This design was run with modified .lib files in place of the original ASAP7 PDK's. Gate delays, capacitances and power were changed (see the excerpt below), so these are not the results of the original ASAP7. The PDK's .lef, .gds and wire RC files are unchanged.

==> config.mk <==
export PLATFORM = asap7
export DESIGN_NAME = card_grid_renderer
export DESIGN_NICKNAME = d
export VERILOG_FILES = /design/src/rtl/card_disp_pkg.sv /design/src/rtl/card_cell_locator.sv /design/src/rtl/card_grid_renderer.sv
export SDC_FILE = /design/constraint.sdc
export NUM_CORES = 1
export LEC_CHECK = 0
export ABC_AREA = 1
export BUFFER_PORTS_ARGS = -buffer_cell BUFx2_ASAP7_75t_R
export CELL_PAD_IN_SITES_DETAIL_PLACEMENT = 1
export CELL_PAD_IN_SITES_GLOBAL_PLACEMENT = 2
export CORE_AREA = 2 2 34.4 34.6
export CORNER = WC
export CTS_CLUSTER_SIZE = 25
export DETAILED_ROUTE_END_ITERATION = 10
export DIE_AREA = 0 0 36.4 36.6
export PLACE_DENSITY_LB_ADDON = 0.1
export SLEW_MARGIN = 10
export SYNTH_ARGS = -nofsm -noshare
export SYNTH_HDL_FRONTEND = slang
export SYNTH_SLANG_ARGS = --single-unit
export WC_NLDM_LIB_FILES = /design/modified/asap7sc7p5t_AO_RVT_SS_nldm_211120.lib /design/modified/asap7sc7p5t_INVBUF_RVT_SS_nldm_220122.lib /design/modified/asap7sc7p5t_OA_RVT_SS_nldm_211120.lib /design/modified/asap7sc7p5t_SIMPLE_RVT_SS_nldm_211120.lib /design/modified/asap7sc7p5t_SEQ_RVT_SS_nldm_220123.lib
==> constraint.sdc <==
# times in ps, capacitances in fF
create_clock -name clk -period 2820 [get_ports clk]
set_clock_uncertainty 15 [all_clocks]
set_input_delay 141 -clock clk [delete_from_list [all_inputs] [get_ports clk]]
set_output_delay 141 -clock clk [all_outputs]
set_load 10 [all_outputs]
==> src/rtl/card_disp_pkg.sv <==
// Shared colours, ROM address widths and the side-band record for the card-grid renderer.
package card_disp_pkg;
  localparam logic [11:0] FRAME_COLOR = 12'hFD3;
  localparam logic [11:0] BG_COLOR    = 12'h000;
  localparam int TYPE_W_DEF = 6;
  localparam int PX_W       = 6;
  localparam int PY_W       = 6;
  localparam int RGB_W      = 12;

  typedef struct packed {
    logic            valid;
    logic            in_card;
    logic            sel;
    logic [PX_W-1:0] px;
    logic [PY_W-1:0] py;
  } sband_t;

  function automatic logic on_frame(input logic [PX_W-1:0] px, input logic [PY_W-1:0] py,
                                    input int cell_w, input int card_h, input int frame_w);
    return (int'(px) < frame_w) || (int'(px) >= cell_w - frame_w) ||
           (int'(py) < frame_w) || (int'(py) >= card_h - frame_w);
  endfunction
endpackage

==> src/rtl/card_cell_locator.sv <==
// Combinational scan-position to grid-cell mapping for the two vertical card bands.
module card_cell_locator
  import card_disp_pkg::*;
#(
  parameter int COLS     = 18,
  parameter int ROWS     = 8,
  parameter int TOP_ROWS = 6,
  parameter int X0       = 32,
  parameter int Y0_TOP   = 19,
  parameter int Y0_BOT   = 360,
  parameter int CELL_W   = 32,
  parameter int CELL_H   = 55,
  parameter int CARD_H   = 46,
  parameter int COL_W    = $clog2(COLS),
  parameter int ROW_W    = $clog2(ROWS)
) (
  input  logic [9:0]       i_h,
  input  logic [9:0]       i_v,
  output logic [COL_W-1:0] o_col,
  output logic [ROW_W-1:0] o_row,
  output logic [PX_W-1:0]  o_px,
  output logic [PY_W-1:0]  o_py,
  output logic             o_in_card
);
  localparam int X_END  = X0 + COLS * CELL_W;
  localparam int YT_END = Y0_TOP + TOP_ROWS * CELL_H;
  localparam int YB_END = Y0_BOT + (ROWS - TOP_ROWS) * CELL_H;

  logic       w_in_x, w_in_top, w_in_bot;
  logic [9:0] w_hx, w_vy, w_col, w_rrel, w_py;

  assign w_in_x   = (int'(i_h) >= X0) && (int'(i_h) < X_END);
  assign w_in_top = (int'(i_v) >= Y0_TOP) && (int'(i_v) < YT_END);
  assign w_in_bot = (int'(i_v) >= Y0_BOT) && (int'(i_v) < YB_END);

  // Offsets only meaningful when inside; the final mux zeroes everything otherwise.
  assign w_hx   = i_h - 10'(X0);
  assign w_col  = w_hx / 10'(CELL_W);
  assign w_vy   = w_in_top ? (i_v - 10'(Y0_TOP)) : (i_v - 10'(Y0_BOT));
  assign w_rrel = w_vy / 10'(CELL_H);
  assign w_py   = w_vy - w_rrel * 10'(CELL_H);

  always_comb begin
    o_col     = '0;
    o_row     = '0;
    o_px      = '0;
    o_py      = '0;
    o_in_card = 1'b0;
    if (w_in_x && (w_in_top || w_in_bot)) begin
      o_col     = COL_W'(w_col);
      o_row     = w_in_top ? ROW_W'(w_rrel) : ROW_W'(w_rrel + 10'(TOP_ROWS));
      o_px      = PX_W'(w_hx - w_col * 10'(CELL_W));
      o_py      = PY_W'(w_py);
      o_in_card = int'(w_py) < CARD_H;
    end
  end
endmodule

==> src/rtl/card_grid_renderer.sv <==
// Pipelined card-grid pixel generator: locate cell, fetch card ROM, overlay highlight frame.
// Optional macro CARD_BLINK_EN adds a frame counter that blinks the highlight frame.
module card_grid_renderer
  import card_disp_pkg::*;
#(
  parameter int COLS      = 18,
  parameter int ROWS      = 8,
  parameter int TOP_ROWS  = 6,
  parameter int TYPE_W    = TYPE_W_DEF,
  parameter int X0        = 32,
  parameter int Y0_TOP    = 19,
  parameter int Y0_BOT    = 360,
  parameter int CELL_W    = 32,
  parameter int CELL_H    = 55,
  parameter int CARD_H    = 46,
  parameter int FRAME_W   = 2,
  parameter int ROM_LAT   = 1,
  parameter int BLINK_BIT = 5
) (
  input  logic                          clk,
  input  logic                          rst,
  input  logic                          pix_en,
  input  logic [9:0]                    h_cnt,
  input  logic [9:0]                    v_cnt,
  input  logic [ROWS*COLS*TYPE_W-1:0]   map,
  input  logic [ROWS*COLS-1:0]          sel_card,
  output logic [TYPE_W-1:0]             rom_card_type,
  output logic [PX_W-1:0]               rom_px,
  output logic [PY_W-1:0]               rom_py,
  input  logic [RGB_W-1:0]              rom_pixel,
  output logic [RGB_W-1:0]              card_pixel,
  output logic                          card_valid
);
  localparam int COL_W = $clog2(COLS);
  localparam int ROW_W = $clog2(ROWS);
  localparam int IDX_W = $clog2(ROWS * COLS);

  logic [COL_W-1:0] w_col;
  logic [ROW_W-1:0] w_row;
  logic [PX_W-1:0]  w_px;
  logic [PY_W-1:0]  w_py;
  logic             w_in_card;

  card_cell_locator #(
    .COLS(COLS), .ROWS(ROWS), .TOP_ROWS(TOP_ROWS), .X0(X0), .Y0_TOP(Y0_TOP),
    .Y0_BOT(Y0_BOT), .CELL_W(CELL_W), .CELL_H(CELL_H), .CARD_H(CARD_H),
    .COL_W(COL_W), .ROW_W(ROW_W)
  ) u_loc (
    .i_h(h_cnt), .i_v(v_cnt), .o_col(w_col), .o_row(w_row),
    .o_px(w_px), .o_py(w_py), .o_in_card(w_in_card)
  );

  // S1
  logic             r_s1_vld, r_s1_in;
  logic [COL_W-1:0] r_s1_col;
  logic [ROW_W-1:0] r_s1_row;
  logic [PX_W-1:0]  r_s1_px;
  logic [PY_W-1:0]  r_s1_py;

  always_ff @(posedge clk or posedge rst) begin
    if (rst) begin
      r_s1_vld <= 1'b0;
      r_s1_in  <= 1'b0;
      r_s1_col <= '0;
      r_s1_row <= '0;
      r_s1_px  <= '0;
      r_s1_py  <= '0;
    end else begin
      r_s1_vld <= pix_en;
      r_s1_in  <= w_in_card;
      r_s1_col <= w_col;
      r_s1_row <= w_row;
      r_s1_px  <= w_px;
      r_s1_py  <= w_py;
    end
  end

  // S2: map/sel_card are sampled here, which is the ROM address cycle
  logic [IDX_W-1:0]  w_idx;
  logic [TYPE_W-1:0] r_type;
  sband_t            r_s2;

  assign w_idx = IDX_W'(int'(r_s1_row) * COLS + int'(r_s1_col));

  always_ff @(posedge clk or posedge rst) begin
    if (rst) begin
      r_type <= '0;
      r_s2   <= '0;
    end else begin
      r_type       <= map[int'(w_idx)*TYPE_W +: TYPE_W];
      r_s2.valid   <= r_s1_vld;
      r_s2.in_card <= r_s1_in;
      r_s2.sel     <= sel_card[w_idx];
      r_s2.px      <= r_s1_px;
      r_s2.py      <= r_s1_py;
    end
  end

  assign rom_card_type = r_type;
  assign rom_px        = r_s2.px;
  assign rom_py        = r_s2.py;

  // Side-band delay line aligns with rom_pixel
  sband_t r_dly [ROM_LAT];

  always_ff @(posedge clk or posedge rst) begin
    if (rst) begin
      for (int k = 0; k < ROM_LAT; k++) r_dly[k] <= '0;
    end else begin
      r_dly[0] <= r_s2;
      for (int k = 1; k < ROM_LAT; k++) r_dly[k] <= r_dly[k-1];
    end
  end

  logic w_frame_on;
`ifdef CARD_BLINK_EN
  logic [15:0] r_frame_cnt;
  always_ff @(posedge clk or posedge rst) begin
    if (rst)                                        r_frame_cnt <= '0;
    else if (pix_en && h_cnt == '0 && v_cnt == '0)  r_frame_cnt <= r_frame_cnt + 16'd1;
  end
  assign w_frame_on = ~r_frame_cnt[BLINK_BIT];
`else
  // Frame always drawn; BLINK_BIT is referenced only to keep the parameter list uniform.
  assign w_frame_on = (BLINK_BIT >= 0);
`endif

  sband_t w_tail;
  assign w_tail = r_dly[ROM_LAT-1];

  always_ff @(posedge clk or posedge rst) begin
    if (rst) begin
      card_pixel <= '0;
      card_valid <= 1'b0;
    end else begin
      card_valid <= w_tail.valid;
      if (!w_tail.in_card)
        card_pixel <= BG_COLOR;
      else if (w_tail.sel && w_frame_on && on_frame(w_tail.px, w_tail.py, CELL_W, CARD_H, FRAME_W))
        card_pixel <= FRAME_COLOR;
      else
        card_pixel <= rom_pixel;
    end
  end
endmodule
==> asap7_excerpts/config.mk <==
# Some lines of asap7/config.mk
# A value set with ?= is a default, which the design's own settings replace.
export DONT_USE_CELLS          = *x1p*_ASAP7* *xp*_ASAP7*
export DONT_USE_CELLS          += SDF* ICG*
export MIN_ROUTING_LAYER       ?= M2
export MIN_CLK_ROUTING_LAYER   ?= M4
export MAX_ROUTING_LAYER       ?= M7
==> asap7_excerpts/tech.lef <==
# Some lines of asap7/lef/asap7_tech_1x_201209.lef
LAYER M2
  TYPE ROUTING ;
  DIRECTION HORIZONTAL ;
  WIDTH 0.018 ;
  PITCH 0.045 0.036 ;
END M2
LAYER M3
  TYPE ROUTING ;
  DIRECTION VERTICAL ;
  PITCH 0.036 ;
  WIDTH 0.018 ;
END M3
LAYER M4
  TYPE ROUTING ;
  DIRECTION HORIZONTAL ;
  PITCH 0.048 ;
  WIDTH 0.024 ;
END M4
LAYER M5
  TYPE ROUTING ;
  DIRECTION VERTICAL ;
  PITCH 0.048 ;
  WIDTH 0.024 ;
END M5
LAYER M6
  TYPE ROUTING ;
  DIRECTION HORIZONTAL ;
  PITCH 0.064 ;
  WIDTH 0.032 ;
END M6
LAYER M7
  TYPE ROUTING ;
  DIRECTION VERTICAL ;
  PITCH 0.064 ;
  WIDTH 0.032 ;
  TYPE ROUTING ;
  DIRECTION VERTICAL ;
END M7
# Some lines of asap7/lef/asap7sc7p5t_28_R_1x_220121a.lef
SITE asap7sc7p5t
  CLASS CORE ;
  SIZE 0.054 BY 0.270 ;
END asap7sc7p5t
==> asap7_excerpts/setRC.tcl <==
# Some lines of asap7/setRC.tcl
# kohm/um and fF/um, for estimates until the routed wires are extracted.
set_layer_rc -layer M2 -resistance 4.62311E-02 -capacitance 1.84542E-01
set_layer_rc -layer M3 -resistance 3.63251E-02 -capacitance 1.53955E-01
set_layer_rc -layer M4 -resistance 2.03083E-02 -capacitance 1.89434E-01
set_layer_rc -layer M5 -resistance 1.93005E-02 -capacitance 1.71593E-01
set_layer_rc -layer M6 -resistance 1.18619E-02 -capacitance 1.76146E-01
set_layer_rc -layer M7 -resistance 1.25311E-02 -capacitance 1.47030E-01
set_wire_rc -signal -resistance 3.23151E-02 -capacitance 1.73323E-01
set_wire_rc -clock -resistance 5.13971E-02 -capacitance 1.44549E-01
==> asap7_excerpts/modified/cells.lib <==
/* modified .lib: these are not the original PDK's values */
/* An excerpt, not the whole library; the values are the modified ones that the flow read. It holds,
   for a selection of cell families, the type with the most total area after synthesis of run 1.
   Some cells of the worst setup path after layout of run 1 are included. Delay tables are given for
   some arcs of that path, cut to the rows and columns near its slews and loads. Of an arc's
   conditions, only those that set its delay on the path are kept. Further tables are examples, with
   their first few index points only. All files have the units and conditions of the first. Other
   cells, attributes and tables are omitted. */
/* /design/modified/asap7sc7p5t_AO_RVT_SS_nldm_211120.lib (modified) */
library (asap7sc7p5t_AO_RVT_SS_nldm_211120) {
  delay_model : table_lookup;
  capacitive_load_unit (1,ff);
  leakage_power_unit : "1pW";
  time_unit : "1ps";
  voltage_unit : "1V";
  nom_voltage : 0.63;
  lu_table_template (delay_template_7x7_x1) {
    variable_1 : input_net_transition;
    variable_2 : total_output_net_capacitance;
  }
  cell (AO21x1_ASAP7_75t_R) {
    area : 0.08748;
    leakage_power () {
      value : 1978.51;
    }
    pin (Y) {
      direction : output;
      function : "(A1 * A2) + (B)";
      timing () {
        related_pin : "A1";
        timing_sense : positive_unate;
        timing_type : combinational;
        cell_rise (delay_template_7x7_x1) {
          index_1 ("5, 10, 20");
          index_2 ("0.72, 1.44");
          values ( \
            "46.1172, 55.9306", \
            "48.4771, 58.2964", \
            "53.0416, 62.7967" \
          );
        }
      }
    }
    pin (A1) {
      direction : input;
      capacitance : 0.571102;
    }
    pin (A2) {
      direction : input;
      capacitance : 0.58636;
    }
    pin (B) {
      direction : input;
      capacitance : 0.587347;
    }
  }
}
/* /design/modified/asap7sc7p5t_INVBUF_RVT_SS_nldm_220122.lib (modified) */
library (asap7sc7p5t_INVBUF_RVT_SS_nldm_211120) {
  lu_table_template (delay_template_7x7_x1) {
    variable_1 : input_net_transition;
    variable_2 : total_output_net_capacitance;
  }
  cell (BUFx2_ASAP7_75t_R) {
    area : 0.0729;
    leakage_power () {
      value : 2263.08;
    }
    pin (Y) {
      direction : output;
      function : "A";
      timing () {
        related_pin : "A";
        timing_sense : positive_unate;
        timing_type : combinational;
        cell_rise (delay_template_7x7_x1) {
          index_1 ("5, 10, 20");
          index_2 ("2.88, 5.76, 11.52");
          values ( \
            "40.9926, 54.3243, 80.1054", \
            "43.6433, 56.8378, 82.7317", \
            "48.5352, 61.8791, 87.6714" \
          );
        }
      }
    }
    pin (A) {
      direction : input;
      capacitance : 0.52676;
    }
  }
  cell (INVx1_ASAP7_75t_R) {
    area : 0.04374;
    leakage_power () {
      value : 982.95;
    }
    pin (Y) {
      direction : output;
      function : "!A";
    }
    pin (A) {
      direction : input;
      capacitance : 0.515102;
    }
  }
  cell (INVx3_ASAP7_75t_R) {
    area : 0.0729;
    pin (Y) {
      direction : output;
      function : "!A";
      timing () {
        related_pin : "A";
        timing_sense : negative_unate;
        timing_type : combinational;
        cell_fall (delay_template_7x7_x1) {
          index_1 ("40, 80");
          index_2 ("5.76, 11.52");
          values ( \
            "50.3524, 69.7743", \
            "69.1463, 95.8696" \
          );
        }
      }
    }
    pin (A) {
      direction : input;
      capacitance : 1.46153;
    }
  }
}
/* /design/modified/asap7sc7p5t_OA_RVT_SS_nldm_211120.lib (modified) */
library (asap7sc7p5t_OA_RVT_SS_nldm_211120) {
  lu_table_template (delay_template_7x7_x1) {
    variable_1 : input_net_transition;
    variable_2 : total_output_net_capacitance;
  }
  power_lut_template (power_template_7x7_x1) {
    variable_1 : input_transition_time;
    variable_2 : total_output_net_capacitance;
  }
  cell (OA21x2_ASAP7_75t_R) {
    area : 0.10206;
    leakage_power () {
      value : 3968.13;
    }
    pin (Y) {
      direction : output;
      function : "(A1 * B) + (A2 * B)";
      internal_power () {
        related_pin : "B";
        when : "(!A1 * A2)";
        rise_power (power_template_7x7_x1) {
          index_1 ("5, 10, 20");
          index_2 ("1.44, 2.88, 5.76");
          values ( \
            "0.170691, 0.178189, 0.185175", \
            "0.168303, 0.175537, 0.182643", \
            "0.164269, 0.17082, 0.177916" \
          );
        }
      }
    }
    pin (A1) {
      direction : input;
      capacitance : 0.456574;
    }
    pin (A2) {
      direction : input;
      capacitance : 0.483202;
    }
    pin (B) {
      direction : input;
      capacitance : 0.473131;
    }
  }
  cell (OAI21x1_ASAP7_75t_R) {
    area : 0.11664;
    pin (Y) {
      direction : output;
      function : "(!A1 * !A2) + (!B)";
      timing () {
        related_pin : "A2";
        timing_sense : negative_unate;
        timing_type : combinational;
        cell_fall (delay_template_7x7_x1) {
          index_1 ("10, 20, 40");
          index_2 ("2.88, 5.76");
          values ( \
            "30.3989, 47.9133", \
            "34.0996, 51.6537", \
            "41.4043, 59.1496" \
          );
        }
      }
    }
    pin (A1) {
      direction : input;
      capacitance : 0.915134;
    }
    pin (A2) {
      direction : input;
      capacitance : 0.778187;
    }
    pin (B) {
      direction : input;
      capacitance : 1.03913;
    }
  }
}
/* /design/modified/asap7sc7p5t_SIMPLE_RVT_SS_nldm_211120.lib (modified) */
library (asap7sc7p5t_SIMPLE_RVT_SS_nldm_211120) {
  lu_table_template (delay_template_7x7_x1) {
    variable_1 : input_net_transition;
    variable_2 : total_output_net_capacitance;
  }
  power_lut_template (power_template_7x7_x1) {
    variable_1 : input_transition_time;
    variable_2 : total_output_net_capacitance;
  }
  cell (AND2x2_ASAP7_75t_R) {
    area : 0.08748;
    pin (Y) {
      direction : output;
      function : "(A * B)";
      timing () {
        related_pin : "B";
        timing_sense : positive_unate;
        timing_type : combinational;
        cell_fall (delay_template_7x7_x1) {
          index_1 ("20, 40, 80");
          index_2 ("1.44, 2.88, 5.76");
          values ( \
            "35.7311, 40.714, 49.171", \
            "43.3644, 48.256, 56.617", \
            "55.1743, 60.5151, 69.2175" \
          );
        }
      }
    }
    pin (A) {
      direction : input;
      capacitance : 0.411696;
    }
    pin (B) {
      direction : input;
      capacitance : 0.451157;
    }
  }
  cell (AND3x1_ASAP7_75t_R) {
    area : 0.08748;
    leakage_power () {
      value : 1432.41;
    }
    pin (Y) {
      direction : output;
      function : "(A * B * C)";
    }
    pin (A) {
      direction : input;
      capacitance : 0.504775;
    }
    pin (B) {
      direction : input;
      capacitance : 0.470242;
    }
    pin (C) {
      direction : input;
      capacitance : 0.469516;
    }
  }
  cell (AND3x2_ASAP7_75t_R) {
    area : 0.10206;
    pin (Y) {
      direction : output;
      function : "(A * B * C)";
      timing () {
        related_pin : "C";
        timing_sense : positive_unate;
        timing_type : combinational;
        cell_rise (delay_template_7x7_x1) {
          index_1 ("80, 160, 320");
          index_2 ("2.88, 5.76");
          values ( \
            "65.936, 77.7881", \
            "77.4518, 89.5788", \
            "94.7552, 107.468" \
          );
        }
      }
    }
    pin (A) {
      direction : input;
      capacitance : 0.504223;
    }
    pin (B) {
      direction : input;
      capacitance : 0.468723;
    }
    pin (C) {
      direction : input;
      capacitance : 0.498844;
    }
  }
  cell (FAx1_ASAP7_75t_R) {
    area : 0.20412;
    leakage_power () {
      value : 4569.77;
    }
    pin (CON) {
      direction : output;
      function : "(!A * !B) + (!A * !CI) + (!B * !CI)";
      timing () {
        related_pin : "CI";
        timing_sense : negative_unate;
        timing_type : combinational;
        when : "(!A * B)";
        cell_rise (delay_template_7x7_x1) {
          index_1 ("40, 80, 160, 320");
          index_2 ("0.72, 1.44, 2.88, 5.76, 11.52");
          values ( \
            "56.4753, 70.3599, 98.2516, 152.668, 261.39", \
            "72.5187, 89.0106, 116.605, 171.539, 280.279", \
            "93.0734, 114.792, 151.306, 210.771, 318.839", \
            "120.271, 148.201, 196.921, 275.267, 396.915" \
          );
        }
      }
    }
    pin (SN) {
      direction : output;
      function : "(A * B * !CI) + (A * !B * CI) + (!A * B * CI) + (!A * !B * !CI)";
    }
    pin (A) {
      direction : input;
      capacitance : 1.36195;
    }
    pin (B) {
      direction : input;
      capacitance : 1.49021;
    }
    pin (CI) {
      direction : input;
      capacitance : 1.13084;
    }
  }
  cell (NAND2x1_ASAP7_75t_R) {
    area : 0.08748;
    leakage_power () {
      value : 1550.25;
    }
    pin (Y) {
      direction : output;
      function : "(!A) + (!B)";
      timing () {
        related_pin : "B";
        timing_sense : negative_unate;
        timing_type : combinational;
        cell_rise (delay_template_7x7_x1) {
          index_1 ("5, 10, 20, 40");
          index_2 ("0.72, 1.44, 2.88");
          values ( \
            "21.4077, 29.878, 46.1734", \
            "24.1527, 32.72, 49.0678", \
            "30.358, 38.6131, 55.1297", \
            "39.9725, 50.8407, 67.8549" \
          );
        }
      }
    }
    pin (A) {
      direction : input;
      capacitance : 1.02664;
    }
    pin (B) {
      direction : input;
      capacitance : 1.02613;
    }
  }
  cell (NOR2x1_ASAP7_75t_R) {
    area : 0.08748;
    leakage_power () {
      value : 1704.19;
    }
    pin (Y) {
      direction : output;
      function : "(!A * !B)";
      timing () {
        related_pin : "A";
        timing_sense : negative_unate;
        timing_type : combinational;
        cell_rise (delay_template_7x7_x1) {
          index_1 ("5, 10, 20");
          index_2 ("0.72, 1.44");
          values ( \
            "27.6105, 36.8177", \
            "30.8421, 40.1176", \
            "36.4364, 45.7812" \
          );
        }
      }
    }
    pin (A) {
      direction : input;
      capacitance : 0.996617;
    }
    pin (B) {
      direction : input;
      capacitance : 1.01299;
    }
  }
  cell (OR3x1_ASAP7_75t_R) {
    area : 0.08748;
    leakage_power () {
      value : 1153.67;
    }
    pin (Y) {
      direction : output;
      function : "(A) + (B) + (C)";
      timing () {
        related_pin : "A";
        timing_sense : positive_unate;
        timing_type : combinational;
        cell_rise (delay_template_7x7_x1) {
          index_1 ("5, 10");
          index_2 ("0.72, 1.44, 2.88");
          values ( \
            "28.8762, 36.1915, 50.2094", \
            "31.494, 38.8453, 52.9291" \
          );
        }
      }
      internal_power () {
        related_pin : "C";
        rise_power (power_template_7x7_x1) {
          index_1 ("5, 10, 20");
          index_2 ("0.72, 1.44, 2.88");
          values ( \
            "0.125209, 0.1297, 0.133243", \
            "0.122707, 0.127199, 0.13098", \
            "0.116569, 0.12035, 0.124336" \
          );
        }
      }
    }
    pin (A) {
      direction : input;
      capacitance : 0.543687;
    }
    pin (B) {
      direction : input;
      capacitance : 0.505794;
    }
    pin (C) {
      direction : input;
      capacitance : 0.50631;
    }
  }
  cell (TIEHIx1_ASAP7_75t_R) {
    area : 0.04374;
    leakage_power () {
      value : 1.46708;
    }
    pin (H) {
      direction : output;
      function : "1";
    }
  }
  cell (XOR2x2_ASAP7_75t_R) {
    area : 0.16038;
    leakage_power () {
      value : 5299.36;
    }
    pin (Y) {
      direction : output;
      function : "(A * !B) + (!A * B)";
      timing () {
        related_pin : "A";
        timing_sense : positive_unate;
        timing_type : combinational;
        when : "!B";
        cell_rise (delay_template_7x7_x1) {
          index_1 ("5, 10");
          index_2 ("1.44, 2.88");
          values ( \
            "53.7784, 63.7184", \
            "56.1497, 66.0685" \
          );
        }
      }
    }
    pin (A) {
      direction : input;
      capacitance : 0.728639;
    }
    pin (B) {
      direction : input;
      capacitance : 0.774994;
    }
  }
}
/* /design/modified/asap7sc7p5t_SEQ_RVT_SS_nldm_220123.lib (modified) */
library (asap7sc7p5t_SEQ_RVT_SS_nldm_220123) {
  lu_table_template (delay_template_7x7) {
    variable_1 : input_net_transition;
    variable_2 : total_output_net_capacitance;
  }
  power_lut_template (passive_power_template_7x1) {
    variable_1 : input_transition_time;
  }
  cell (DFFASRHQNx1_ASAP7_75t_R) {
    area : 0.37908;
    leakage_power () {
      value : 5365.88;
    }
    pin (QN) {
      direction : output;
      function : "IQN";
      timing () {
        related_pin : "CLK";
        timing_sense : non_unate;
        timing_type : rising_edge;
        cell_rise (delay_template_7x7) {
          index_1 ("5, 10");
          index_2 ("0.72, 1.44, 2.88");
          values ( \
            "107.084, 118.629, 137.775", \
            "109.699, 121.266, 140.406" \
          );
        }
      }
    }
    pin (CLK) {
      direction : input;
      capacitance : 0.364545;
      internal_power () {
        when : "(!D * !RESETN * !SETN * !QN)";
        rise_power (passive_power_template_7x1) {
          index_1 ("5, 10, 20");
          values ( \
            "0.280194, 0.278119, 0.274832" \
          );
        }
      }
    }
    pin (D) {
      direction : input;
      capacitance : 0.443361;
    }
    pin (RESETN) {
      direction : input;
      capacitance : 0.591381;
    }
    pin (SETN) {
      direction : input;
      capacitance : 0.862184;
    }
    ff (IQN,IQNN) {
      clear : "!SETN";
      clocked_on : "CLK";
      next_state : "!D";
      preset : "!RESETN";
    }
  }
}
Results with the modified .lib:
# The excerpt's cells in the synthesized netlist of run 1
# synth_cell_usage
cell_type,n,area_um2
OA21x2,959,97.876
DFFASRHQNx1,66,25.019
OR3x1,247,21.608
BUFx2,230,16.767
AND3x1,173,15.134
OAI21x1,110,12.830
AND2x2,111,9.710
INVx1,144,6.299
AO21x1,65,5.686
XOR2x2,16,2.566
NAND2x1,29,2.537
FAx1,6,1.225
NOR2x1,11,0.962
INVx3,5,0.364
AND3x2,3,0.306
TIEHIx1,1,0.044
other types (20),110,12.568
total,2286,231.501

# Cell delays on the worst setup path of the routed design of run 1
# Loads are pin plus wire capacitance. Wire resistance can move a delay away from a plain table lookup.
# layout_path_start
kind,input to register
port_arrival_ps,141.0
# layout_path_arcs
cell_type,arc,edge_in_out,input_wire_delay_ps,input_slew_ps,output_load_fF,cell_delay_ps
BUFx2,A->Y,rise->rise,0.0,0.1,5.11,48.5
INVx4,A->Y,rise->fall,0.8,59.9,4.44,45.7
AND2x4,A->Y,fall->fall,0.5,50.6,2.19,45.7
NAND2x1,B->Y,fall->rise,0.2,14.9,0.84,28.6
OAI21x1,A2->Y,rise->fall,0.1,39.7,3.22,43.2
INVx3,A->Y,fall->rise,0.4,62.1,2.62,47.5
AND3x4,A->Y,rise->rise,0.1,56.5,9.98,68.8
INVx3,A->Y,rise->fall,2.0,53.8,6.04,57.7
AND2x2,B->Y,fall->fall,0.5,62.9,1.56,50.5
OAI21x1,A1->Y,fall->rise,0.1,18.4,5.23,66.1
AND3x2,C->Y,rise->rise,0.7,120.8,3.89,75.8
AND2x4,B->Y,rise->rise,0.3,44.8,1.99,39.4
[... 15 more ...],--,--,--,--,--,--
INVx1,A->Y,rise->fall,0.1,36.4,1.19,39.5
FAx1,CI->CON,fall->rise,0.1,40.6,3.48,109.7
FAx1,CON->SN,rise->fall,0.0,200.1,0.63,65.4
INVx1,A->Y,fall->rise,0.0,84.3,3.17,101.6
FAx1,B->CON,rise->fall,0.2,125.1,1.31,90.6
FAx1,CI->CON,fall->rise,0.1,96.3,1.29,90.6
FAx1,CON->SN,rise->fall,0.0,139.2,1.11,67.5
AND4x1,C->Y,fall->fall,0.1,101.9,0.70,49.5
INVx1,A->Y,fall->rise,0.1,16.1,1.08,31.1
OAI21x1,B->Y,rise->fall,0.1,39.5,1.23,33.6
OAI21x1,B->Y,fall->rise,0.1,35.1,0.56,21.5
AND2x2,B->Y,rise->rise,0.0,30.9,0.60,35.0
# layout_capture
t_arrival_ps,2471.6
t_required_ps,2873.0
setup_slack_ps,401.3

Results with the modified .lib:
==> results of run 1 <==
==> flip-flops by register name (all words and copies together) (netlist names) <==
register	count
card_pixel	12
card_valid	1
r_dly	12
r_s1_col	5
r_s1_in	1
r_s1_px	5
r_s1_py	6
r_s1_row	3
r_s1_vld	1
r_s2	3
rom_card_type	6
rom_px	5
rom_py	6
==> Yosys cell counts (5+ instances only) <==
| cell | number |
|---|---|
| AND2x2 | 111 |
| AND2x4 | 6 |
| AND3x1 | 173 |
| AND4x1 | 10 |
| AO21x1 | 65 |
| AOI21x1 | 44 |
| BUFx2 | 230 |
| DFFASRHQNx1 | 66 |
| FAx1 | 6 |
| INVx1 | 144 |
| INVx2 | 11 |
| INVx3 | 5 |
| NAND2x1 | 29 |
| NOR2x1 | 11 |
| OA211x2 | 6 |
| OA21x2 | 959 |
| OAI21x1 | 110 |
| OR2x2 | 11 |
| OR3x1 | 247 |
| XOR2x2 | 16 |
==> cell usage in the layout (no fill, tap or decap), drive strengths merged <==
| cell | netlist | routed |
|---|---|---|
| AO21 | 65 | 65 |
| AND4 | 10 | 10 |
| AND3 | 177 | 177 |
| NAND3 | 3 | 3 |
| AOI211 | 1 | 1 |
| INV | 162 | 168 |
| OAI22 | 2 | 2 |
| OAI21 | 110 | 110 |
| AND5 | 1 | 1 |
| TIELO | 1 | 1 |
| NOR3 | 4 | 4 |
| FA | 6 | 6 |
| OA21 | 959 | 959 |
| TIEHI | 1 | 66 |
| BUF | 233 | 1136 |
| OR4 | 1 | 1 |
| OA22 | 1 | 1 |
| AOI21 | 44 | 44 |
| NOR2 | 11 | 11 |
| NAND2 | 29 | 29 |
| XOR2 | 16 | 16 |
| OA211 | 6 | 6 |
| OR2 | 11 | 11 |
| OA31 | 2 | 2 |
| OR3 | 247 | 247 |
| DFFASRHQN | 66 | 66 |
| AND2 | 117 | 117 |
==> path summary, 6_finish.rpt <==
check / endpoint / slack (ps) / cells past startpoint
max in group asynchronous: rom_px[4]$_DFF_PP0_ / 2454 / 3
min reg2reg: rom_px[2]$_DFF_PP0_ / 87 / 1
min: r_s1_vld$_DFF_PP0_ / 10 / 1
max reg2reg: rom_card_type[2]$_DFF_PP0_ / 1379 / 14
max: r_s1_in$_DFF_PP0_ / 401 / 37
min in group asynchronous: card_pixel[4]$_DFF_PP0_ / 63 / 2
==> power by group through the flow <==
stage	logic (mW)	registers (mW)	clock network [mW]
finish	0.318	0.0318	0.0208
global route	0.332	0.0321	0.0221
CTS	0.316	0.0319	0.0213
detailed placement	0.315	0.0325	0
global placement	0.313	0.0325	0
floorplan	0.257	0.0323	0
==> kinds of logic after synthesis <==
group,synth area share (%)
other cells,0.0378
buf+inv,10.7
simple gates,23.6
flops,10.8
fa+ha+maj,0.529
xor+xnor,1.11
compound gates,53.2
==> final cells by class <==
type | instances | area, um^2
fillers | 6733 | 733
multi-input cells | 1823 | 182
repair buffers | 1126 | 86.3
flip-flops and latches | 66 | 25.0
well taps | 301 | 8.78
inverters | 162 | 7.81
tie cells | 67 | 2.93
clock buffers | 10 | 1.72
clock inverters | 6 | 0.569
==> per-stage QoR <==
step | hold WS [ps] | utilization (%) | instance area (um^2) | total power, mW | setup slack (ps)
final | 10.2 | 30.0 | 315 | 0.370 | 401
after global routing | 2.48 | 30.0 | 315 | 0.386 | 256
after CTS | 5.80 | 29.7 | 312 | 0.369 | 397
after detailed placement | 93.7 | 29.5 | 309 | 0.348 | 277
after global placement | 93.1 | 29.4 | 309 | 0.345 | 324
after floorplan | 92.3 | - | 234 | 0.289 | 544
==> worst max-delay path, delay by kind of cell <==
family,cells,cell delay (ps)
AND/OR/NAND/NOR,11,573
XOR/XNOR,1,112
buffers and inverters,10,601
adder cells (fa/ha/maj),3,424
AO/OA/AOI/OAI,12,609
==> per-layer routing <==
layer / GRT usage [%] / up-vias / part of all wire [%]
M1: - / 9981 / -
M5: 8.20 / 10 / 11
M2: 24.5 / 14700 / 34
M4: 9.61 / 685 / 16
M6: 0 / 0 / 0
M7: 0 / - / 0
M3: 22.4 / 1874 / 40
==> run_results.csv, run 1 <==
group,metric,value,unit
routing,drc_errors,0,
logic_synthesis,synth.top_cell.area_share,42.3,%
setup_path,critical_path.max_fanout,11,
place,routabilityCongestion,0.606,
routing,drtIter0Drc,442,
routing,finalWirelength,15300,um
setup_path,cp-end-kind,"flop",
hold_path,hp-start,"pix_en",
clocking,cts_buffer_depth,2,
die,initial_utilization,22.1,%
setup_path,crit_start,"v_cnt[7]",
global_routing,grt_usage,12.9,%
routing,dr_wl_m3,6090,um
logic_synthesis,ys_ff_latch,66,
clocking,clkSinkCount,66,
logic_synthesis,syn_area_per_cell,0.101,um^2
final_layout,area_delta_synth_final,36.0,%
hold_path,hold_path_class,"in -> reg",
power_and_ir_drop,p_leak,5480,nW
routing,wl_m4,2390,um
sta,period_minus_slack,2419,ps
place,dpl.hpwl,12800,um
power_and_ir_drop,ir_worst_vdd,0.000637,V
routing,dr_total_vias,27300,
sta,fin_setup_tns,0,ps
setup_path,cp_common_cell,"OAI21x1",
logic_synthesis,yosysTopAreaCell,"OA21x2",
sta,setup_viol,0,
routing,antenna_left,0,
die,die_y,36.6,um
sta,final_hold_viol_count,0,
clocking,cts_made_buffers,9,
global_routing,grt_pass1_vias,25700,
clocking,postCtsSetupRepairBufs,0,
setup_path,cp_slowest_cell,"FAx1",
die,die_w,36.4,um
sta,rsz0062_at_grt,"false",
routing,avgViaCountPerCell,7.66,
sta,slew_violations,0,
setup_path,cp.required,2873,ps
routing,drtPass1Iterations,4,
place,dp_cells,3535,
setup_path,start_kind,"input pin",
sta,worst_pin_slew,266,ps
logic_synthesis,ys_types,36,
routing,wl_per_cell,4.29,um
clocking,holdBufCountCts,0,
die,die-area,1330,um^2
status,status,"finished, final reports clean",
power_and_ir_drop,p_comb_share,85.8,%
clocking,clk_latency,112,ps
die,core,1050,um^2
setup_path,path_class,"in -> reg",
routing,m2_length,5160,um
sta,fmax,0.413,GHz
global_routing,grt_pass1_wl,20100,um
logic_synthesis,synth_area,232,um^2
clocking,cts_tree,"done",
clocking,ctsResizeCount,0,
setup_path,rr_startpoint,"r_s1_row[0]$_DFF_PP0_",
logic_synthesis,synth_seq_area_share,10.8,%
die,boundaryPins,1074,
final_layout,final_layout_size_suffix_gt1_share,70.0,%
power_and_ir_drop,p_switching,0.142,mW
power_and_ir_drop,pwr-share-clk,5.6,%
power_and_ir_drop,power_frac_seq,8.6,%
final_layout,fin_cells,3561,
power_and_ir_drop,p_sw_share,38.3,%
logic_synthesis,yosys_warnings,1,
sta,slew_headroom,16.9,%
job,cap_violations,0,
clocking,root_buffer,"BUFx8",
place,port_buffers,1072,
clocking,htree_levels,3,
logic_synthesis,synth_ff_type,"DFFASRHQNx1",
setup_path,critPathMaxStageDelay,175,ps
setup_path,cp_data_arrival_time,2472,ps
die,core.rowCount,120,
clocking,cts.clk_slew.worst_paths,32,ps
global_routing,grt_overflow,0,
global_routing,grt_max_degree,158,
power_and_ir_drop,p_int,0.223,mW
sta,finalCritPeriodShare,85.8,%
power_and_ir_drop,p_per_area,1180,nW/um^2
logic_synthesis,synth_cells,2286,
final_layout,finalNetCount,4304,
logic_synthesis,synthTopCellsByArea,"OA21x2 (42%), DFFASRHQNx1 (11%), OR3x1 (9.3%), BUFx2 (7.2%), AND3x1 (6.5%)",
final_layout,num_antenna_cells,0,
logic_synthesis,ys_async_sr_fraction,100,%
(Power assumes the default switching activity.)
==> run 2: changes to the inputs <==
--- a/config.mk
+++ b/config.mk
@@ -9,11 +9,12 @@
 export BUFFER_PORTS_ARGS = -buffer_cell BUFx2_ASAP7_75t_R
 export CELL_PAD_IN_SITES_DETAIL_PLACEMENT = 1
 export CELL_PAD_IN_SITES_GLOBAL_PLACEMENT = 2
-export CORE_AREA = 2 2 34.4 34.6
+export CORE_AREA = 2 2 35.1 35.3
 export CORNER = WC
 export CTS_CLUSTER_SIZE = 25
 export DETAILED_ROUTE_END_ITERATION = 10
-export DIE_AREA = 0 0 36.4 36.6
+export DIE_AREA = 0 0 37.1 37.3
+export HOLD_SLACK_MARGIN = 3.0
 export PLACE_DENSITY_LB_ADDON = 0.1
 export SLEW_MARGIN = 10
 export SYNTH_ARGS = -nofsm -noshare
==> constraint.sdc (replaced) <==
# times in ps, capacitances in fF
create_clock -name clk -period 2790 [get_ports clk]
set_clock_uncertainty 15 [all_clocks]
set_input_delay 139.5 -clock clk [delete_from_list [all_inputs] [get_ports clk]]
set_output_delay 139.5 -clock clk [all_outputs]
set_load 10 [all_outputs]
Results with the modified .lib:
==> run 2 against run 1 <==
Compared with the run above: global-route usage shrank 0.50 points; worst setup slack lost 49 ps; total power grew 2.5%; design area increased by 0.38%; routed wire length down 0.75%; largest cell class unchanged.
==> run_results.csv, run 2 (synthesis results as in run 1) <==
group,metric,value,unit
status,status,"finished, final reports clean",
sta,rsz0062_at_grt,"false",
sta,slew_headroom,16.6,%
clocking,holdBufCountCts,0,
die,die-area,1380,um^2
global_routing,m4_usage,9.23,%
clocking,cts_made_buffers,9,
power_and_ir_drop,p_per_area,1200,nW/um^2
final_layout,fin_cells,3565,
place,dp_cells,3535,
hold_path,hp-start,"pix_en",
final_layout,finalNetCount,4303,
final_layout,multi_input_area,182,um^2
sta,fmax,0.410,GHz
setup_path,cp-end-kind,"flop",
place,routabilityCongestion,0.600,
clocking,clkSinkCount,66,
final_layout,regArea,25.0,um^2
clocking,cts_tree,"done",
hold_path,min_to,"r_s1_vld$_DFF_PP0_",
place,port_buffers,1072,
setup_path,cp_slowest_cell,"FAx1",
sta,slew_violations,0,
sta,finalCritPeriodShare,87.4,%
global_routing,grt_pass1_wl,20100,um
clocking,cts_buffer_depth,2,
clocking,root_buffer,"BUFx8",
setup_path,crit_buf_inv,11,
final_layout,final_layout_size_suffix_gt1_share,70.0,%
setup_path,rr_worst_depth,13,
clocking,htree_levels,3,
final_layout,area_delta_synth_final,36.5,%
setup_path,cp_common_cell,"OAI21x1",
routing,antenna_left,0,
hold_path,hold_depth,1,
setup_path,rr_startpoint,"r_s1_row[0]$_DFF_PP0_",
setup_path,critPathMaxStageDelay,188,ps
die,core,1090,um^2
setup_path,cp.required,2844,ps
final_layout,num_antenna_cells,0,
sta,worst_pin_slew,267,ps
routing,drtIter0Drc,446,
hold_path,hold_path_class,"in -> reg",
routing,dr_total_vias,27600,
sta,setup_viol,0,
routing,wl_per_cell,4.26,um
global_routing,grt-busiest-layer,"M2",
setup_path,critical_path.max_fanout,11,
global_routing,grt_usage,12.4,%
global_routing,grt_max_degree,131,
final_layout,fillCellCount,6812,
setup_path,start_kind,"input pin",
final_layout,layout_common_cells,"BUFx2 (1,082), OA21x2 (959), OR3x1 (247), AND3x1 (173), INVx1 (137)",
global_routing,use_m2,23.8,%
power_and_ir_drop,ir_worst_vdd,0.000370,V
sta,period_minus_slack,2438,ps
clocking,postCtsSetupRepairBufs,0,
place,dpl.hpwl,12500,um
routing,avgViaCountPerCell,7.73,
clocking,ctsResizeCount,0,
setup_path,path_class,"in -> reg",
die,die_w,37.1,um
routing,drtPass1Iterations,4,
die,initial_utilization,21.3,%
setup_path,worst_r2r_endpoint,"rom_card_type[2]$_DFF_PP0_",
final_layout,final_common_cell,"BUFx2",
routing,drc_errors,0,
final_layout,largestRegisters,"card_pixel x12, r_dly x12",
routing,finalWirelength,15200,um
die,die_y,37.3,um
global_routing,grt_overflow,0,
setup_path,critical-path-top-delay-family,"buffers and inverters",
clocking,cts.clk_slew.worst_paths,29,ps
sta,fin_setup_tns,0,ps
sta,final_hold_viol_count,0,
job,cap_violations,0,
clocking,clk_latency,112,ps
die,core.rowCount,122,
global_routing,grt_pass1_vias,25500,
die,boundaryPins,1074,
power_and_ir_drop,p_leak,5530,nW
setup_path,crit_start,"v_cnt[7]",
setup_path,cp_data_arrival_time,2492,ps
setup_path,ff2ff_setup_slack,1249,ps
global_routing,grt_use_m3,21.1,%
## run 2: cell types whose count changed in the layout (fill, tap and decap cells not counted), moves of 3 or more
| cell | before | now |
|---|---|---|
| INVx4 | 9 | 6 |
| BUFx12f | 0 | 3 |
| INVx6 | 3 | 0 |
| BUFx5 | 15 | 11 |
| BUFx16f | 3 | 6 |
| BUFx2 | 1086 | 1082 |
## run 2: area by class of cell
cell class	instances	share of cell area (%)
multi-input cells	1823	57.5
repair buffers	1125	27.5
flip-flops and latches	66	7.92
well taps	306	2.82
inverters	162	2.47
tie cells	67	0.927
clock buffers	13	0.766
clock inverters	3	0.0738
## run 2: where the power goes
group	internal (mW)	switching, mW
logic	0.184	0.134
registers	0.0305	0.00147
clock network	0.0159	0.00815
## run 2: worst reg2reg max path, stage by stage, from the launching register on
cell         delay [ps]
DFFASRHQNx1         149
OR2x2                80
FAx1                138
BUFx2               129
INVx4               164
BUFx3               174
BUFx5               154
OR3x1               116
AND3x1               59
AOI21x1              59
OA211x2             100
OR3x1                76
NAND2x1              37
OR2x2                56
## run 2: worst max path at each step
stage,end,slack (ps),cells after the start
final,r_s1_in$_DFF_PP0_,352,37
after global routing,r_s1_in$_DFF_PP0_,201,37
after CTS,r_s1_in$_DFF_PP0_,345,37
after detailed placement,r_s1_in$_DFF_PP0_,227,37
after global placement,r_s1_in$_DFF_PP0_,258,37
after floorplan,r_s1_in$_DFF_PP0_,515,38
## run 2: metal layers
metal,routed length [um],up-vias
M1,-,9979
M2,5280,14900
M3,5900,1929
M4,2280,728
M5,1710,8
M6,7,0
M7,0,-
## run 2: metrics by stage
step | hold slack (ps) | instance area, um^2 | worst slack (ps) | utilization, % | power [mW]
2_1_floorplan | 92.3 | 234 | 515 | - | 0.292
3_3_place_gp | 92.9 | 309 | 258 | 28.4 | 0.349
3_5_place_dp | 94.1 | 309 | 227 | 28.4 | 0.351
4_1_cts | 8.30 | 312 | 345 | 28.6 | 0.376
5_1_grt | 4.70 | 316 | 201 | 29.0 | 0.396
6_report | 12.3 | 316 | 352 | 29.0 | 0.380
==> run 3: changes to the inputs <==
--- a/config.mk
+++ b/config.mk
@@ -15,7 +15,9 @@
 export DETAILED_ROUTE_END_ITERATION = 10
 export DIE_AREA = 0 0 37.1 37.3
 export HOLD_SLACK_MARGIN = 3.0
+export MAX_ROUTING_LAYER = M5
 export PLACE_DENSITY_LB_ADDON = 0.1
+export SKIP_CTS_REPAIR_TIMING = 1
 export SLEW_MARGIN = 10
 export SYNTH_ARGS = -nofsm -noshare
 export SYNTH_HDL_FRONTEND = slang
Results with the modified .lib:
==> run 3 against run 2 <==
Compared with the run above: worst setup slack got worse by 9.1 ps; clock power fell by 10%; die area did not move; register-to-register slack barely moved; sequential power barely moved; critical path depth did not move; flip-flop and latch count did not move; fmax fell by 0.37%; core utilization fell by 0.15 points; critical endpoint unchanged; highest routed layer is now M5.
==> run_results.csv, run 3 (synthesis results as in run 1) <==
group,metric,value,unit
hold_path,hp-start,"pix_en",
routing,wl_m4,1950,um
die,die_w,37.1,um
final_layout,fillCellCount,6892,
sta,worst_pin_slew,318,ps
die,die_y,37.3,um
setup_path,path_class,"in -> reg",
setup_path,critical_path.max_fanout,11,
routing,m2_length,5600,um
sta,setup_viol,0,
setup_path,cp_slowest_cell,"FAx1",
setup_path,cp_data_arrival_time,2500,ps
setup_path,cp.required,2843,ps
setup_path,ff2ff_setup_slack,1249,ps
setup_path,start_kind,"input pin",
routing,drtIter0Drc,366,
setup_path,cp_common_cell,"OAI21x1",
final_layout,final_layout_size_suffix_gt1_share,70.0,%
setup_path,rr_startpoint,"r_s1_row[0]$_DFF_PP0_",
place,port_buffers,1072,
sta,finalCritPeriodShare,87.7,%
final_layout,regArea,25.0,um^2
routing,dr_total_vias,27300,
global_routing,grt_max_degree,131,
sta,final_hold_viol_count,0,
routing,finalWirelength,15100,um
clocking,htree_levels,3,
setup_path,critPathMaxStageDelay,188,ps
global_routing,grt_pass1_vias,25500,
final_layout,num_antenna_cells,0,
routing,dr_wl_m3,6020,um
routing,antenna_left,0,
die,die-area,1380,um^2
setup_path,cp-end-kind,"flop",
final_layout,largestRegisters,"card_pixel x12, r_dly x12",
final_layout,finalNetCount,4300,
sta,slew_violations,0,
clocking,cts_made_buffers,9,
power_and_ir_drop,p_per_area,1190,nW/um^2
routing,drc_errors,0,
sta,slew_headroom,0.539,%
sta,rsz0062_at_grt,"false",
job,cap_violations,0,
global_routing,grt_overflow,0,
final_layout,multi_input_area,182,um^2
clocking,clkSinkCount,66,
status,status,"finished, final reports clean",
die,boundaryPins,1074,
power_and_ir_drop,p_leak,5480,nW
final_layout,fin_util,28.9,%
hold_path,min_to,"r_s1_vld$_DFF_PP0_",
routing,avgViaCountPerCell,7.65,
final_layout,final_common_cell,"BUFx2",
clocking,cts.clk_slew.worst_paths,29,ps
place,routabilityCongestion,0.662,
clocking,root_buffer,"BUFx8",
place,dpl.hpwl,12500,um
clocking,cts_tree,"done",
routing,wl_per_cell,4.24,um
global_routing,grt_usage,16.1,%
sta,fmax,0.409,GHz
final_layout,layout_common_cells,"BUFx2 (1,082), OA21x2 (959), OR3x1 (247), AND3x1 (173), INVx1 (137)",
die,core,1090,um^2
sta,period_minus_slack,2447,ps
die,core.rowCount,122,
hold_path,hold_depth,1,
setup_path,worst_r2r_endpoint,"rom_card_type[2]$_DFF_PP0_",
power_and_ir_drop,ir_worst_vdd,0.000343,V
global_routing,grt_pass1_wl,20000,um
sta,fin_setup_tns,0,ps
hold_path,hold_path_class,"in -> reg",
routing,drtPass1Iterations,4,
die,initial_utilization,21.3,%
setup_path,rr_worst_depth,13,
clocking,cts_buffer_depth,2,
final_layout,area_delta_synth_final,35.8,%
clocking,clk_latency,111,ps
-- run 3: routing by layer --
layer,GRT usage (%),vias to the layer above,share of wire (%)
M3,21.5,1877,40
M1,-,9974,-
M4,7.36,650,13
M2,25.6,14800,37
M5,7.11,0,10
M6,-,0,0
M7,-,-,0
-- run 3: cell type report --
cell class              count  share of cell area, %
clock buffers              12                  0.640
clock inverters             4                  0.111
inverters                 162                   2.48
multi-input cells        1823                   57.8
flip-flops and latches     66                   7.96
well taps                 306                   2.84
tie cells                  67                  0.932
repair buffers           1122                   27.3
-- run 3: power by group --
| part | internal (mW) | switching (mW) |
|---|---|---|
| registers | 0.0305 | 0.00152 |
| logic | 0.182 | 0.133 |
| clock network | 0.0134 | 0.00813 |
-- run 3: critical path, delay by kind of cell --
| kind | cells | cell delay [ps] |
|---|---|---|
| buffers and inverters | 11 | 724 |
| and+or+nand+nor | 13 | 659 |
| AOI/OAI and AO/OA | 10 | 530 |
| adders and majority gates | 3 | 435 |
-- run 3: per-stage QoR --
stage	instance area (um^2)	power, mW	setup slack, ps	std cells	hold WS [ps]
finish	314	0.374	343	3562	13.0
global route	314	0.391	215	3562	5.01
detailed placement	309	0.352	207	3535	94.0
floorplan	234	0.292	515	2351	92.3
global placement	309	0.350	258	3535	92.9
CTS	311	0.374	327	3551	7.62
-- run 3: worst max path at each step --
| stage | from | end | slack [ps] | cells after the start |
|---|---|---|---|---|
| floorplan | v_cnt[4] | r_s1_in$_DFF_PP0_ | 515 | 38 |
| global placement | v_cnt[7] | r_s1_in$_DFF_PP0_ | 258 | 37 |
| detailed placement | v_cnt[7] | r_s1_in$_DFF_PP0_ | 207 | 39 |
| CTS | v_cnt[7] | r_s1_in$_DFF_PP0_ | 327 | 39 |
| global route | v_cnt[7] | r_s1_in$_DFF_PP0_ | 215 | 37 |
| finish | v_cnt[7] | r_s1_in$_DFF_PP0_ | 343 | 37 |
